--- src/rtl/imem_loader_pkg.sv ---
// Shared types and sizing constants for the instruction-memory loader.
// The state encoding is common to the loader and anything that observes it.
package imem_pkg;

   typedef enum logic [2:0] {
      IDLE,
      LEN_LO,
      LEN_HI,
      DATA,
      CHECK,
      DONE,
      ERROR
   } loader_state_t;

   localparam int IMEM_ADDR_W = 12;
   localparam int IMEM_BYTES  = 4096;

   // Length field on the wire is always a 16-bit little-endian count.
   localparam int LEN_W       = 16;

endpackage

--- src/rtl/imem_loader.sv ---
// Byte-stream program loader: parses LEN_LO, LEN_HI, payload, XOR checksum and
// writes the payload into instruction memory while holding the CPU in reset.
module imem_loader
   import imem_pkg::*;
#(
   parameter int                       ADDRESS_WIDTH = IMEM_ADDR_W,
   parameter int                       DATA_WIDTH    = 8,
   parameter logic [ADDRESS_WIDTH-1:0] BASE_ADDR     = '0
) (
   input  logic                     clk,
   input  logic                     rst_n,
   input  logic                     start,
   input  logic [DATA_WIDTH-1:0]    rx_data,
   input  logic                     rx_valid,
   output logic                     rx_ready,
   output logic [ADDRESS_WIDTH-1:0] mem_addr,
   output logic [DATA_WIDTH-1:0]    mem_wdata,
   output logic                     mem_we,
   output logic                     cpu_hold,
   output logic                     busy,
   output logic                     done,
   output logic                     error,
   output logic [ADDRESS_WIDTH:0]   byte_count
);

   // One extra bit so a full-capacity length (2**ADDRESS_WIDTH) is representable.
   localparam int                CMP_W    = LEN_W + 1;
   localparam logic [CMP_W-1:0]  CAPACITY = CMP_W'(1) << ADDRESS_WIDTH;

   loader_state_t              state_q, state_d;
   logic [LEN_W-1:0]           len_q, len_d;
   logic [ADDRESS_WIDTH:0]     count_q, count_d;
   logic [DATA_WIDTH-1:0]      csum_q, csum_d;
   logic                       done_q, done_d;
   logic                       error_q, error_d;
   logic                       we_q, we_d;
   logic [ADDRESS_WIDTH-1:0]   addr_q, addr_d;
   logic [DATA_WIDTH-1:0]      wdata_q, wdata_d;

   logic                       xfer;
   logic [ADDRESS_WIDTH:0]     countNext;
   logic [CMP_W-1:0]           countNextExt;
   logic [CMP_W-1:0]           lenFullExt;
   logic [CMP_W-1:0]           lenExt;

   assign rx_ready     = (state_q == LEN_LO) || (state_q == LEN_HI) ||
                         (state_q == DATA)   || (state_q == CHECK);
   assign xfer         = rx_valid && rx_ready;
   assign countNext    = count_q + {{ADDRESS_WIDTH{1'b0}}, 1'b1};
   assign countNextExt = CMP_W'(countNext);
   assign lenExt       = CMP_W'(len_q);
   assign lenFullExt   = CMP_W'({rx_data[7:0], len_q[7:0]});

   always_comb begin
      state_d = state_q;
      len_d   = len_q;
      count_d = count_q;
      csum_d  = csum_q;
      done_d  = done_q;
      error_d = error_q;
      we_d    = 1'b0;
      addr_d  = addr_q;
      wdata_d = wdata_q;

      unique case (state_q)
         IDLE, DONE, ERROR: begin
            if (start) begin
               state_d = LEN_LO;
               done_d  = 1'b0;
               error_d = 1'b0;
               count_d = '0;
               csum_d  = '0;
            end
         end

         LEN_LO: begin
            if (xfer) begin
               len_d[7:0] = rx_data[7:0];
               state_d    = LEN_HI;
            end
         end

         LEN_HI: begin
            if (xfer) begin
               len_d[15:8] = rx_data[7:0];
               if (lenFullExt > CAPACITY) begin
                  state_d = ERROR;
                  error_d = 1'b1;
               end else if (lenFullExt == '0) begin
                  state_d = CHECK;
               end else begin
                  state_d = DATA;
               end
            end
         end

         // Address is truncated to the memory width so BASE_ADDR + count wraps.
         DATA: begin
            if (xfer) begin
               we_d    = 1'b1;
               addr_d  = BASE_ADDR + count_q[ADDRESS_WIDTH-1:0];
               wdata_d = rx_data;
               count_d = countNext;
               csum_d  = csum_q ^ rx_data;
               if (countNextExt == lenExt) begin
                  state_d = CHECK;
               end
            end
         end

         CHECK: begin
            if (xfer) begin
               if (rx_data == csum_q) begin
                  state_d = DONE;
                  done_d  = 1'b1;
               end else begin
                  state_d = ERROR;
                  error_d = 1'b1;
               end
            end
         end

         default: begin
            state_d = IDLE;
         end
      endcase
   end

   always_ff @(posedge clk or negedge rst_n) begin
      if (!rst_n) begin
         state_q <= IDLE;
         len_q   <= '0;
         count_q <= '0;
         csum_q  <= '0;
         done_q  <= 1'b0;
         error_q <= 1'b0;
         we_q    <= 1'b0;
         addr_q  <= '0;
         wdata_q <= '0;
      end else begin
         state_q <= state_d;
         len_q   <= len_d;
         count_q <= count_d;
         csum_q  <= csum_d;
         done_q  <= done_d;
         error_q <= error_d;
         we_q    <= we_d;
         addr_q  <= addr_d;
         wdata_q <= wdata_d;
      end
   end

   // The CPU stays held after a failed load so it never runs a partial image.
   assign busy       = rx_ready;
   assign cpu_hold   = rx_ready || (state_q == ERROR);
   assign done       = done_q;
   assign error      = error_q;
   assign byte_count = count_q;
   assign mem_we     = we_q;
   assign mem_addr   = addr_q;
   assign mem_wdata  = wdata_q;

endmodule

--- config.mk ---
export PLATFORM = ihp-sg13g2
export DESIGN_NAME = imem_loader
export DESIGN_NICKNAME = d
export VERILOG_FILES = /design/src/rtl/imem_loader_pkg.sv /design/src/rtl/imem_loader.sv
export SDC_FILE = /design/constraint.sdc
export NUM_CORES = 1
export LEC_CHECK = 0
export BUFFER_PORTS_ARGS = -buffer_cell sg13g2_buf_2
export CORE_MARGIN = 17
export CORE_UTILIZATION = 50
export DETAILED_ROUTE_END_ITERATION = 8
export GPL_ROUTABILITY_DRIVEN = 0
export MAX_ROUTING_LAYER = Metal4
export PLACE_DENSITY = 0.74
export REMOVE_ABC_BUFFERS = 1
export SYNTH_ARGS = -nofsm -noshare
export SYNTH_HDL_FRONTEND = slang
export SYNTH_SLANG_ARGS = --single-unit
export TNS_END_PERCENT = 20
--- constraint.sdc ---
create_clock -name clk -period 2.1 [get_ports clk]
set_input_delay 0.105 -clock clk [delete_from_list [all_inputs] [get_ports clk]]
set_output_delay 0.105 -clock clk [all_outputs]
set_load 0.01 [all_outputs]
After elaboration in Yosys (flattened, before gate mapping)

Cells that the tools add are included.

Output and inout port bits: 39
Bits in registers: 63
Input bits: 12
Word-level logic and storage cells: 75

$lt $le $gt $ge: 1
$add $sub $neg: 1
Multiplexer cells: 27
Bitwise gates (word level): 1
Reduce and logical (&&, ||, !) cells: 18
Eq/ne operators: 17

Operator list:

| operator                | number |
|---|---|
| $mux W13                | 2 |
| $pmux W13 S2            | 1 |
| $mux W3                 | 8 |
| $logic_not A17 Y1       | 1 |
| $eq A13 B16 Y1          | 1 |
| $gt A16 B13 Y1 const B  | 1 |
| $mux W8                 | 2 |
| $pmux W8 S2             | 1 |
| $pmux W3 S5             | 1 |
| $add A13 B1 Y13 const B | 1 |
| $ne A2 B2 Y1 const B    | 6 |
| $reduce_and A6 Y1       | 2 |
| $eq A3 B3 Y1 const B    | 3 |
| $mux W1                 | 9 |
| $eq A8 B8 Y1            | 1 |
| $xor A8 B8 Y8           | 1 |
| $eq A3 B2 Y1 const B    | 2 |
| $ne A2 B1 Y1 const B    | 3 |
| $reduce_and A2 Y1       | 3 |
| $logic_or A1 B1 Y1      | 4 |
| $reduce_and A4 Y1       | 1 |
| $reduce_bool A2 Y1      | 2 |
| $eq A3 B1 Y1 const B    | 1 |
| $logic_not A3 Y1        | 1 |
| 7 further kinds         | 7 |

Depth between registers and ports, before layout

Gate-level depths: netlist (run 1).

Word-level depth: 7
Mapped depth: 8
Gate-level depth less buffers: 6

Least setup slack after synthesis (run 1)

No wires, ideal clock.

Path kind: reg-to-reg
From: register count_q[1] (netlist: byte_count[1])
To: register state_q[2]
Library setup time: 117 ps
Period minus slack after synthesis: 1355 ps
Setup slack: 745 ps
Data required time: 1983 ps
Data arrival time: 1238 ps
Path buffers: 1
Cell stages (with the launch flop): 8
Cell sequence: dfrbpq_1 buf_16 nand4_1 nor3_2 mux2_1 o21ai_1 and4_1 a21o_1

Cells in the longest elaborated chain, start to end: 4

Ends and longest elaborated chain:

| what                               | line               | text |
|---|---|---|
| from (decl)                        | imem_loader.sv:32  | `logic [ADDRESS_WIDTH:0] count_q, count_d;` |
| from (signal assigned)             | imem_loader.sv:143 | `count_q <= count_d;` |
| $add A13 B1 Y13                    | imem_loader.sv:49  | `assign countNext = count_q + {{ADDRESS_WIDTH{1'b0}}, 1'b1};` |
| $eq A13 B16 Y1                     | imem_loader.sv:105 | `if (countNextExt == lenExt) begin` |
| $ne A2 B1 Y1 (no source line)      | -                  |  |
| $reduce_and A6 Y1 (no source line) | -                  |  |
| to (signal assigned)               | imem_loader.sv:141 | `state_q <= state_d;` |
| to (decl)                          | imem_loader.sv:30  | `loader_state_t state_q, state_d;` |

No other way between the ends.
A chain may end at the register's enable or synchronous reset.

Final worst setup path (run 1)

From: register state_q[2]
To: register csum_q[4]

Cells in the longest elaborated chain, start to end: 7
Elaborated cells between the ends (all ways): 17
Those cells by class: 8 x eq/ne; 1 x mux; 8 x reduce/logical

Ends and longest elaborated chain:

| what                                         | line               | text |
|---|---|---|
| $eq A3 B1 Y1 or $eq A3 B2 Y1 (tied branches) | imem_loader.sv:46  | `assign rx_ready = (state_q == LEN_LO) \|\| (state_q == LEN_HI) \|\|` |
| $logic_or A1 B1 Y1 (2 in series)             | imem_loader.sv:46  |  |
| $logic_or A1 B1 Y1                           | imem_loader.sv:47  | `(state_q == DATA) \|\| (state_q == CHECK);` |
| $logic_and A1 B1 Y1                          | imem_loader.sv:48  | `assign xfer = rx_valid && rx_ready;` |
| $ne A2 B2 Y1 (no source line)                | -                  |  |
| $reduce_and A3 Y1 (no source line)           | -                  |  |
| to (signal assigned)                         | imem_loader.sv:144 | `csum_q <= csum_d;` |
| to (decl)                                    | imem_loader.sv:33  | `logic [DATA_WIDTH-1:0] csum_q, csum_d;` |

Several ways; a longest one is shown, not always the timed one.

==> metrics.md, run 1 <==
| Metric | Value |
|---|---|
| Class of the worst hold path | primary input to flip-flop |
| CTS Sinks | between 60 and 70 |
| Worst-path clk slew | 30 ps |
| CP Launch Point | state_q[2]$_DFFE_PN0P_ |
| Setup CP Type | flip-flop to flip-flop |
| Number of diodes | 0 |
| Pwr/cell area | 622 nW/um2 |
| Critical-path cell list | buf_1 > nor2b_1 > nand2_1 > a21oi_1 > nor2_1 > buf_2 > buf_1 > o21ai_1 > o21ai_1 |
| WP depth | 9 |
| Largest net degree at the start of global routing | 17 |
| Post-DRT Antenna Nets | 0 |
| Critical path's slowest cell | nor2b_1 |
| Endpoint kind of the worst setup timing path | flip-flop |
| Remaining Overflow, GRT | 0 |
| GRT Util Overall | 0.102 |
| Skew-Pair Late Insertion Delay | 320 ps |
| Final Total Pwr | between 0.004 and 0.005 W |
| CP Data Required Time | approximately 2300 ps |
| Crit-path max cell delay | 280 ps |
| Register area share after synthesis | 0.509 |
| Violations in the final reports | fanout limit |
| Yosys cell types | 32 |
| Mapped Area | 6060 um2 |
| Max frequency | 628 MHz |
| Tap cells | 0 |
| Max VDD drop | 6150 uV |
| R2R depth | 9 |
| Max Slew Vio Count | 0 |
| Clock buffer depth | 2 |
| Setup Viol. Count Final | 0 |
| Dpl ws | 519 ps |
| Final WS setup | 509 ps |
| Crit path max-delay family | simple AND/OR/NAND/NOR gates |
| Post-route cell area | just under 7000 um2 |
| Fillers | 617 |
| Vias in the first global route | ~2,800 |
| Fin. Hold Viols | 0 |
| Clock Tree Root | buf_4 |
| Num ports | 51 |
| Hold_ws | 24.1 ps |
| Max-fanout violation count | 1 |
| Setup_tns | 0 ps |
| Drt first pass iters | 4 |
| Worst r2r src | state_q[2]$_DFFE_PN0P_ |
| Routed len/inst | approximately 25 um |
| CTS tree | built |
| Port bufs | 50 |
| Most common library cell in the layout ignoring fill and taps | dfrbpq_1 |
| Final wirelength | 10,800 um |
| H-tree levels | 4 |
| Die H | 144 um |
| Most frequent cells in the layout | dfrbpq_1 (63), o21ai_1 (58), buf_2 (53) |
| Initial Util | 0.523 |
| CP arrival | 1800 ps |
| Max-slew headroom | 0.857 |
| Reg2Reg Setup Slack | 510 ps |
| First-pass GRT wire length | 17,600 um |
| Row count | 28 |
| Nets | 443 |
| Period Utilization, post-route | 0.758 |
| Post-CTS Resized | 0 |
| Via density | about 6.4 |
| DRC viols | 0 |
| Placeable Area | between 10,000 and 15,000 um2 |
| Worst path bufs/invs | 3 |
| Yosys reg bits | 63 |
| Max Clock Skew | 3.63 ps |
| Worst Path Max Fanout | 8 |
| Leak Pwr | 327 nW |
| Share of cells above drive strength 1 | 0.170 |
| Slew @ Worst Pin | 359 ps |
| Inserted Clock Buffers | 17 |
| Reg2reg end | csum_q[4]$_DFFE_PN0P_ |
| Vias | around 2,700 |
| Area after DPL | 6530 um2 |
| YS warnings | 1 |
| Iteration-0 DRC Markers | 231 |
| Synth area leader | dfrbpq_1 |
| Worst setup SP type | flip-flop |
| Post-synth top area share | 0.509 |
| Synth top area cells | dfrbpq_1 (51%), o21ai_1 (8.7%), mux2_1 (7.8%), nand2_1 (3.1%), xnor2_1 (3.1%) |
| Initial antenna violation count | 0 |
| Outcome | finished, violations left |
| Max-Cap Viols | 0 |
| Dpl hpwl | 8340 um |
| Min Tclk post-route | about 1600 ps |
| Syn Inst Count | 346 |
| Average cell area after synthesis | 17.5 um2 |
| Setup crit end | csum_q[4]$_DFFE_PN0P_ |
| Unrepaired setup endpoints after global routing | false |
| Full die area | 20,800 um2 |
| Layout area overhead | 14.8% |
| Die W | ~140 um |
==> how the worst min path moves through the flow <==
stage,start,end,slack (ps),cells after the start
after floorplan,rst_n,byte_count[0]$_DFFE_PN0P_,200,0
after global placement,mem_addr[5]$_DFFE_PN0P_,mem_addr[5]$_DFFE_PN0P_,270,2
after detailed placement,mem_addr[4]$_DFFE_PN0P_,mem_addr[4]$_DFFE_PN0P_,280,2
after CTS,rx_data[1],mem_wdata[1]$_DFFE_PN0P_,9,3
after global routing,rx_data[0],len_q[8]$_DFFE_PN0P_,6,2
final,rx_data[6],len_q[14]$_DFFE_PN0P_,20,2
==> sequential cells by signal, indices dropped and copies added (netlist names) <==
register,count
mem_addr,12
done,1
mem_we,1
byte_count,13
error,1
state_q,3
csum_q,8
len_q,16
mem_wdata,8
==> power by group <==
group	switching (W)	internal [W]
Sequential	0.000192	0.00213
Clock	0.000319	0.000573
Combinational	0.000583	0.000527
Total	0.00109	0.00323
==> per-layer routing <==
layer | track usage | share of wire | wire length (um) | up-vias
Metal1 | - | - | - | 1435
Metal2 | 0.187 | 0.52 | 5630 | 1230
Metal3 | 0.113 | 0.44 | 4820 | 68
Metal4 | 0.00154 | 0.037 | 400 | 0
Metal5 | - | 0 | 0 | -
==> stage by stage <==
stage	instances	util
after detailed placement	410	0.563
final	430	0.601
after floorplan	326	-
after CTS	430	0.601
after global placement	410	0.563
after global routing	430	0.601
==> cell usage after synthesis, drive strengths merged <==
library cell,instances
inv,21
and3,1
xnor2,13
a22oi,4
nor2b,9
nor3,6
mux2,27
or2,4
nand3,8
and4,5
nand2b,2
a21o,3
a221oi,4
a21oi,17
and2,3
or3,4
dfrbpq,63
nand3b,3
nor4,8
nand2,26
o21ai,58
xor2,12
nand4,4
nor2,21
buf,20
==> kinds of logic after synthesis <==
logic type	count (synthesis)	synth area share
XOR/XNOR	25	0.0599
AO/OA/AOI/OAI	86	0.135
flip-flops	63	0.509
AND/OR/NAND/NOR	104	0.156
buffers and inverters	41	0.0584
multiplexers	27	0.0811
==> worst register-to-register path, stage delays in order, from the launching register on <==
cell	delay (ps)
dfrbpq_1	200
buf_1	170
nor2b_1	290
nand2_1	150
a21oi_1	100
nor2_1	110
buf_2	160
buf_1	120
o21ai_1	110
o21ai_1	50
==> layout make-up <==
class	count	area [um2]	share of cell area
Sequential cell	63	3090	0.444
Multi-Input combinational cell	242	2620	0.377
Timing Repair Buffer	86	738	0.106
Clock buffer	17	392	0.0563
Inverter	21	114	0.0164
Clock inverter	1	5.44	0.000782
==> timing repair <==
action | CTS | global route
setup buffers | 0 | 0
hold buffers | 2 | 0
hold endpoints to repair | 4 | 0
No activity file was read; power rests on OpenSTA's default activity.
==> run 2: changes to the inputs <==
Clock period 2.1 ns to 1.58 ns, I/O delays scaled along.
==> run 2 against run 1 <==
Effect of this change:
- largest power group unchanged
- sequential power rose by 33%
- register-to-register slack got worse by 300 ps
- die area did not move
- cell count rose by 4.2%
- largest cell class unchanged
- critical path depth fell by 1
- the run still ends with fanout limit unresolved
- combinational power rose by 36%
- highest routed layer unchanged
- worst setup slack got worse by 300 ps
==> metrics.md, run 2 (same netlist as run 1, synthesis figures left out) <==
| Metric | Value |
|---|---|
| Max VDD drop | 6670 uV |
| Period Utilization, post-route | 0.871 |
| Dpl hpwl | 8250 um |
| Max Slew Vio Count | 0 |
| Most common library cell in the layout ignoring fill and taps | dfrbpq_1 |
| Initial Util | 0.523 |
| Worst Path Max Fanout | 7 |
| Max-fanout violation count | 1 |
| Largest register FFs | 16 |
| Clock buffer depth | 2 |
| Crit-path max cell delay | 240 ps |
| Die W | 144 um |
| Setup CP Type | flip-flop to flip-flop |
| Port bufs | 50 |
| Reg2reg end | byte_count[6]$_DFFE_PN0P_ |
| Skew-Pair Late Insertion Delay | 330 ps |
| CP arrival | 1590 ps |
| Reg2Reg Setup Slack | 200 ps |
| Post-DRT Antenna Nets | 0 |
| Metal2 usage | 0.194 |
| Setup Viol. Count Final | 0 |
| Via density | 6.22 |
| Class of the worst hold path | primary input to flip-flop |
| Largest net degree at the start of global routing | 17 |
| GRT Util Overall | 0.103 |
| Metal4 global-route usage | 0 |
| Number of diodes | 0 |
| Unrepaired setup endpoints after global routing | false |
| Vias in the first global route | around 2,800 |
| Fillers | between 500 and 600 |
| Max Clock Skew | 3.89 ps |
| Final wirelength | between 10,000 and 15,000 um |
| Max-Cap Viols | 0 |
| Drt first pass iters | 4 |
| Leak Pwr | between 300 and 400 nW |
| Routed Metal3 length | approximately 4700 um |
| Nets | between 400 and 500 |
| Slew @ Worst Pin | 352 ps |
| Row count | 28 |
| Clock Tree Root | buf_4 |
| Metal3 usage | 0.113 |
| Global routing's busiest layer | Metal2 |
| Die H | 144 um |
| Max frequency | a little over 700 MHz |
| CTS tree | built |
| Routed len/inst | 24.5 um |
| Tap cells | 0 |
| Violations in the final reports | fanout limit |
| Layout area overhead | 18.3% |
| Most flops, register | len_q |
| Worst setup SP type | flip-flop |
| Full die area | 20,800 um2 |
| Initial antenna violation count | 0 |
| Share of cells above drive strength 1 | 0.174 |
| Worst-path clk slew | 30 ps |
| Pwr/cell area | 808 nW/um2 |
| Most frequent cells in the layout | dfrbpq_1 (63), o21ai_1 (58), buf_2 (56) |
| CP Data Required Time | 1790 ps |
| Vias | around 2,800 |
| Metal4 WL | 366 um |
| H-tree levels | 4 |
| Placeable Area | 11,600 um2 |
| Critical path's slowest cell | dfrbpq_1 |
| Setup crit end | byte_count[6]$_DFFE_PN0P_ |
| Num ports | 51 |
| Critical-path cell list | nor2b_1 > nand2_1 > a21oi_1 > nor2_1 > buf_2 > buf_2 > o21ai_1 > o21ai_1 |
| Endpoint kind of the worst setup timing path | flip-flop |
| Setup_tns | 0 ps |
| R2R depth | 8 |
| First-pass GRT wire length | ~18,000 um |
| CTS Sinks | 63 |
| Outcome | finished, violations left |
| DRC viols | 0 |
| Max-slew headroom | 0.860 |
| Iteration-0 DRC Markers | 240 |
| Metal2 wire length | approximately 5900 um |
| Hold_ws | 26.0 ps |
| Remaining Overflow, GRT | 0 |
| Worst r2r src | state_q[2]$_DFFE_PN0P_ |
| CP Launch Point | state_q[2]$_DFFE_PN0P_ |
| Fin. Hold Viols | 0 |
| Inserted Clock Buffers | 17 |
| Min Tclk post-route | 1380 ps |
## run 2: changes by cell type in the layout (fill, tap and decap cells not counted), sizes merged
cell,before,now
buf,101,112
dlygate4sd3,2,9
## run 2: critical path, delay by kind of cell (launching register included)
family | cells | cell delay (ps)
AND/OR/NAND/NOR | 3 | 460
buffers and inverters | 2 | 280
AO/OA/AOI/OAI | 3 | 270
flip-flops | 1 | 240
## run 2: worst min path at each step
stage	to	slack, ps	start	depth (start not counted)
finish	len_q[12]$_DFFE_PN0P_	30	rx_data[4]	2
CTS	len_q[12]$_DFFE_PN0P_	20	rx_data[4]	2
global placement	mem_addr[4]$_DFFE_PN0P_	270	mem_addr[4]$_DFFE_PN0P_	2
detailed placement	mem_addr[5]$_DFFE_PN0P_	280	mem_addr[5]$_DFFE_PN0P_	2
floorplan	byte_count[0]$_DFFE_PN0P_	180	rst_n	0
global route	len_q[12]$_DFFE_PN0P_	20	rx_data[4]	2
## run 2: repair_timing
item | in CTS | in global routing
hold buffers | 9 | 0
setup buffers | 0 | 2
endpoints found under the hold margin | 32 | 0
gates resized for setup | 0 | 1
setup endpoints to repair | 0 | 7
## run 2: final cells by class
type / instances / area (um2) / area share
timing repair buffer: 104 / 945 / 0.132
clock buffer: 17 / 392 / 0.0547
multi-input combinational: 242 / 2620 / 0.366
clock inverter: 1 / 5.44 / 0.000759
inverter: 21 / 114 / 0.0159
sequential: 63 / 3090 / 0.431
## run 2: routing by layer
metal | part of all wire | vias to the layer above
Metal2 | 0.53 | 1252
Metal3 | 0.43 | 73
Metal5 | 0 | -
Metal4 | 0.033 | 0
Metal1 | - | 1462
## run 2: per-stage QoR
step	setup slack [ps]	cell area [um2]	cells	util	power [W]
global placement	182	6600	419	0.570	0.00456
global route	90.1	7170	448	0.619	0.00610
floorplan	-640	5820	326	-	0.00402
finish	204	7170	448	0.619	0.00579
detailed placement	93.0	6600	419	0.570	0.00460
CTS	80.2	7150	446	0.617	0.00582
## run 2: report_power, final
part / internal [W] / switching, W
registers: 0.00283 / 0.000248
clock network: 0.000763 / 0.000435
logic: 0.000731 / 0.000783
==> run 3: changes to the inputs <==
Settings changed: ABC_AREA from default to 1, CELL_PAD_IN_SITES_DETAIL_PLACEMENT from default to 2, CELL_PAD_IN_SITES_GLOBAL_PLACEMENT from default to 2, CORE_UTILIZATION 50 to 37, PLACE_DENSITY 0.74 to 0.83.
==> run 3 against run 2 <==
Effect of this change:
- the flow finishes with violations (fanout limit, setup timing)
- power up 6.3%
- worst setup slack got worse by 420 ps
- combinational power rose by 11%
- flip-flop and latch count did not move
- hold slack got worse by 22 ps
- via count grew 0.68%
- first-iteration DRC count down 73%
- synthesized cell count up 6.1%
- critical path type unchanged
- critical endpoint is now state_q[0]$_DFFE_PN0P_
- largest cell class unchanged
==> metrics.md, run 3 <==
| Metric | Value |
|---|---|
| Worst setup SP type | flip-flop |
| Number of diodes | 0 |
| Compound-cell area share of the yosys netlist | 0.109 |
| Synth top area cells | dfrbpq_1 (55%), nand2_1 (11%), o21ai_1 (6.6%), nor2_1 (4.9%), inv_1 (4.2%) |
| Crit-path max cell delay | about 200 ps |
| Metal4 WL | 85 um |
| DRC viols | 0 |
| Via density | between 5 and 6 |
| Clock buffer depth | 2 |
| Drt first pass iters | 4 |
| Violations in the final reports | fanout limit, setup timing |
| Worst r2r src | byte_count[1]$_DFFE_PN0P_ |
| Max Slew Vio Count | 0 |
| Setup CP Type | flip-flop to flip-flop |
| Crit path max-delay family | simple AND/OR/NAND/NOR gates |
| Endpoint kind of the worst setup timing path | flip-flop |
| Final Total Pwr | roughly 0.006 W |
| Die H | 157 um |
| Remaining Overflow, GRT | 0 |
| Clock Tree Root | buf_4 |
| Register area share after synthesis | 0.551 |
| Skew-Pair Late Insertion Delay | 340 ps |
| H-tree levels | 4 |
| YS warnings | 1 |
| Uppermost layer routed | Metal4 |
| Vias | 2,806 |
| R2R depth | 14 |
| Largest family of logic cells by synthesized area | simple AND/OR/NAND/NOR gates |
| GRT Util Overall | 0.103 |
| Unrepaired setup endpoints after global routing | true |
| Placeable Area | 14,800 um2 |
| Worst-path clk slew | 30 ps |
| Worst Path Max Fanout | 5 |
| Post-route cell area | around 7000 um2 |
| Pwr/cell area | 886 nW/um2 |
| Dpl ws | -174 ps |
| Synth Flop Type | dfrbpq_1 |
| Share of cells above drive strength 1 | 0.215 |
| Leak Pwr | 518 nW |
| Min-Delay Endpoint | mem_wdata[2]$_DFFE_PN0P_ |
| Final wirelength | about 13,000 um |
| Tap cells | 0 |
| Initial antenna violation count | 0 |
| Slew @ Worst Pin | 252 ps |
| Initial Util | 0.379 |
| Final WS setup | -213 ps |
| Dpl hpwl | 9710 um |
| CTS Sinks | 63 |
| Most flops, register | len_q |
| Average cell area after synthesis | 15.3 um2 |
| Port bufs | 50 |
| Max Clock Skew | about 4.7 ps |
| First-pass GRT wire length | 20,600 um |
| Post-synthesis xor/xnor area fraction | 0.0466 |
| Iteration-0 DRC Markers | 64 |
| Most common library cell in the layout ignoring fill and taps | nand2_1 |
| CP arrival | 2010 ps |
| Max frequency | between 500 and 600 MHz |
| Mapped Area | roughly 5600 um2 |
| Max VDD drop | 8660 uV |
| Vias in the first global route | 3,082 |
| Simple-gate share of the synthesized area | 0.234 |
| Metal2 wire length | 7490 um |
| Die W | ~160 um |
| Setup Viol. Count Final | 3 |
| Syn Inst Count | 367 |
| CP Data Required Time | 1800 ps |
| Hold_sp | rx_data[2] |
| Most frequent cells in the layout | nand2_1 (76), buf_2 (59), dfrbpq_1 (57) |
| Most common cell in the netlist | nand2_1 |
| Yosys cell types | 19 |
| Nets | 497 |
| Reg2Reg Setup Slack | -210 ps |
| Inserted Clock Buffers | 17 |
| Min Tclk post-route | about 1800 ps |
| Max-Cap Viols | 0 |
| Worst path bufs/invs | 3 |
| Outcome | finished, violations left |
| Max-fanout violation count | 1 |
| Routed len/inst | 26.8 um |
| Reg2reg end | state_q[0]$_DFFE_PN0P_ |
| Hold_ws | roughly 3.6 ps |
| Hold Path Stages | 3 |
| Fin. Hold Viols | 0 |
| Period Utilization, post-route | 1.13 |
| Row count | 32 |
| Critical-path cell list | nand3_1 > nor3_2 > nand4_1 > buf_4 > nor3_2 > nand3_1 > buf_2 > nand2_2 > xor2_1 > nand3_1 > nand2_2 > buf_1 > nand3_1 > nand2_1 |
| Num ports | approximately 50 |
| Class of the worst hold path | primary input to flip-flop |
| Yosys reg bits | 63 |
| CTS tree | built |
| Critical path's slowest cell | dfrbpq_2 |
| Post-DRT Antenna Nets | 0 |
| Post-synth top area share | 0.551 |
| Most frequent cell on the critical path | nand3_1 |
| Largest net degree at the start of global routing | 17 |
| Max-slew headroom | 0.899 |
| Synth area leader | dfrbpq_1 |
| Layout area overhead | 23.9% |
| Commonest cells in the netlist | nand2_1 (82), dfrbpq_1 (63), inv_1 (43), o21ai_1 (41), nor2_1 (38) |
| Area after DPL | 6300 um2 |
| Routed Metal3 length | 5420 um |
| Largest register FFs | 16 |
| Full die area | between 20,000 and 25,000 um2 |
| Mux cell area share after synthesis | 0 |
run 3: tightest hold or removal path: cells and delay by family:
family	cells	cell delay [ps]
compound gates	1	70
buf+inv	2	160
run 3: through the flow:
stage | TNS [ps] | util | instances
floorplan | -12210 | - | 356
finish | -586 | 0.469 | 484
detailed placement | -477 | 0.426 | 449
global route | -1300 | 0.469 | 484
CTS | -450 | 0.461 | 475
global placement | -123 | 0.426 | 449
run 3: area by class of cell:
type,count,area [um2]
multi-input combinational,250,2240
clock buffer,17,392
timing repair buffer,110,971
sequential,63,3100
clock inverter,1,5.44
inverter,43,236
fill,975,7860
run 3: cells by family (layout without fill, tap and decap cells):
group	count (synthesis)	count (layout)
buffers and inverters	54	171
xor gates and xnor gates	18	18
AOI/OAI and AO/OA	67	67
and+or+nand+nor	165	165
DFF	63	63
run 3: routing by layer:
layer | vias up | track usage
Metal1 | 1474 | -
Metal3 | 16 | 0.112
Metal2 | 1316 | 0.196
Metal4 | 0 | 0
Metal5 | - | -
run 3: how the worst max path moves through the flow:
stage,end,from,depth (start not counted)
4_1_cts,state_q[1]$_DFFE_PN0P_,byte_count[0]$_DFFE_PN0P_,14
3_3_place_gp,state_q[1]$_DFFE_PN0P_,byte_count[2]$_DFFE_PN0P_,18
6_report,state_q[0]$_DFFE_PN0P_,byte_count[1]$_DFFE_PN0P_,14
3_5_place_dp,state_q[1]$_DFFE_PN0P_,byte_count[2]$_DFFE_PN0P_,18
2_1_floorplan,byte_count[12]$_DFFE_PN0P_,state_q[1]$_DFFE_PN0P_,7
5_1_grt,state_q[0]$_DFFE_PN0P_,byte_count[0]$_DFFE_PN0P_,14
run 3: power by group:
group | internal (W) | switching, W
clock | 0.000764 | 0.000446
combinational | 0.000728 | 0.000955
sequential | 0.00301 | 0.000252
run 3: what timing repair did:
item,4_1_cts,5_1_grt
pin swaps,3,10
setup buffers,6,9
resized for setup,14,12
setup endpoints to repair,11,24
hold buffers,3,0
endpoints found under the hold margin,4,0
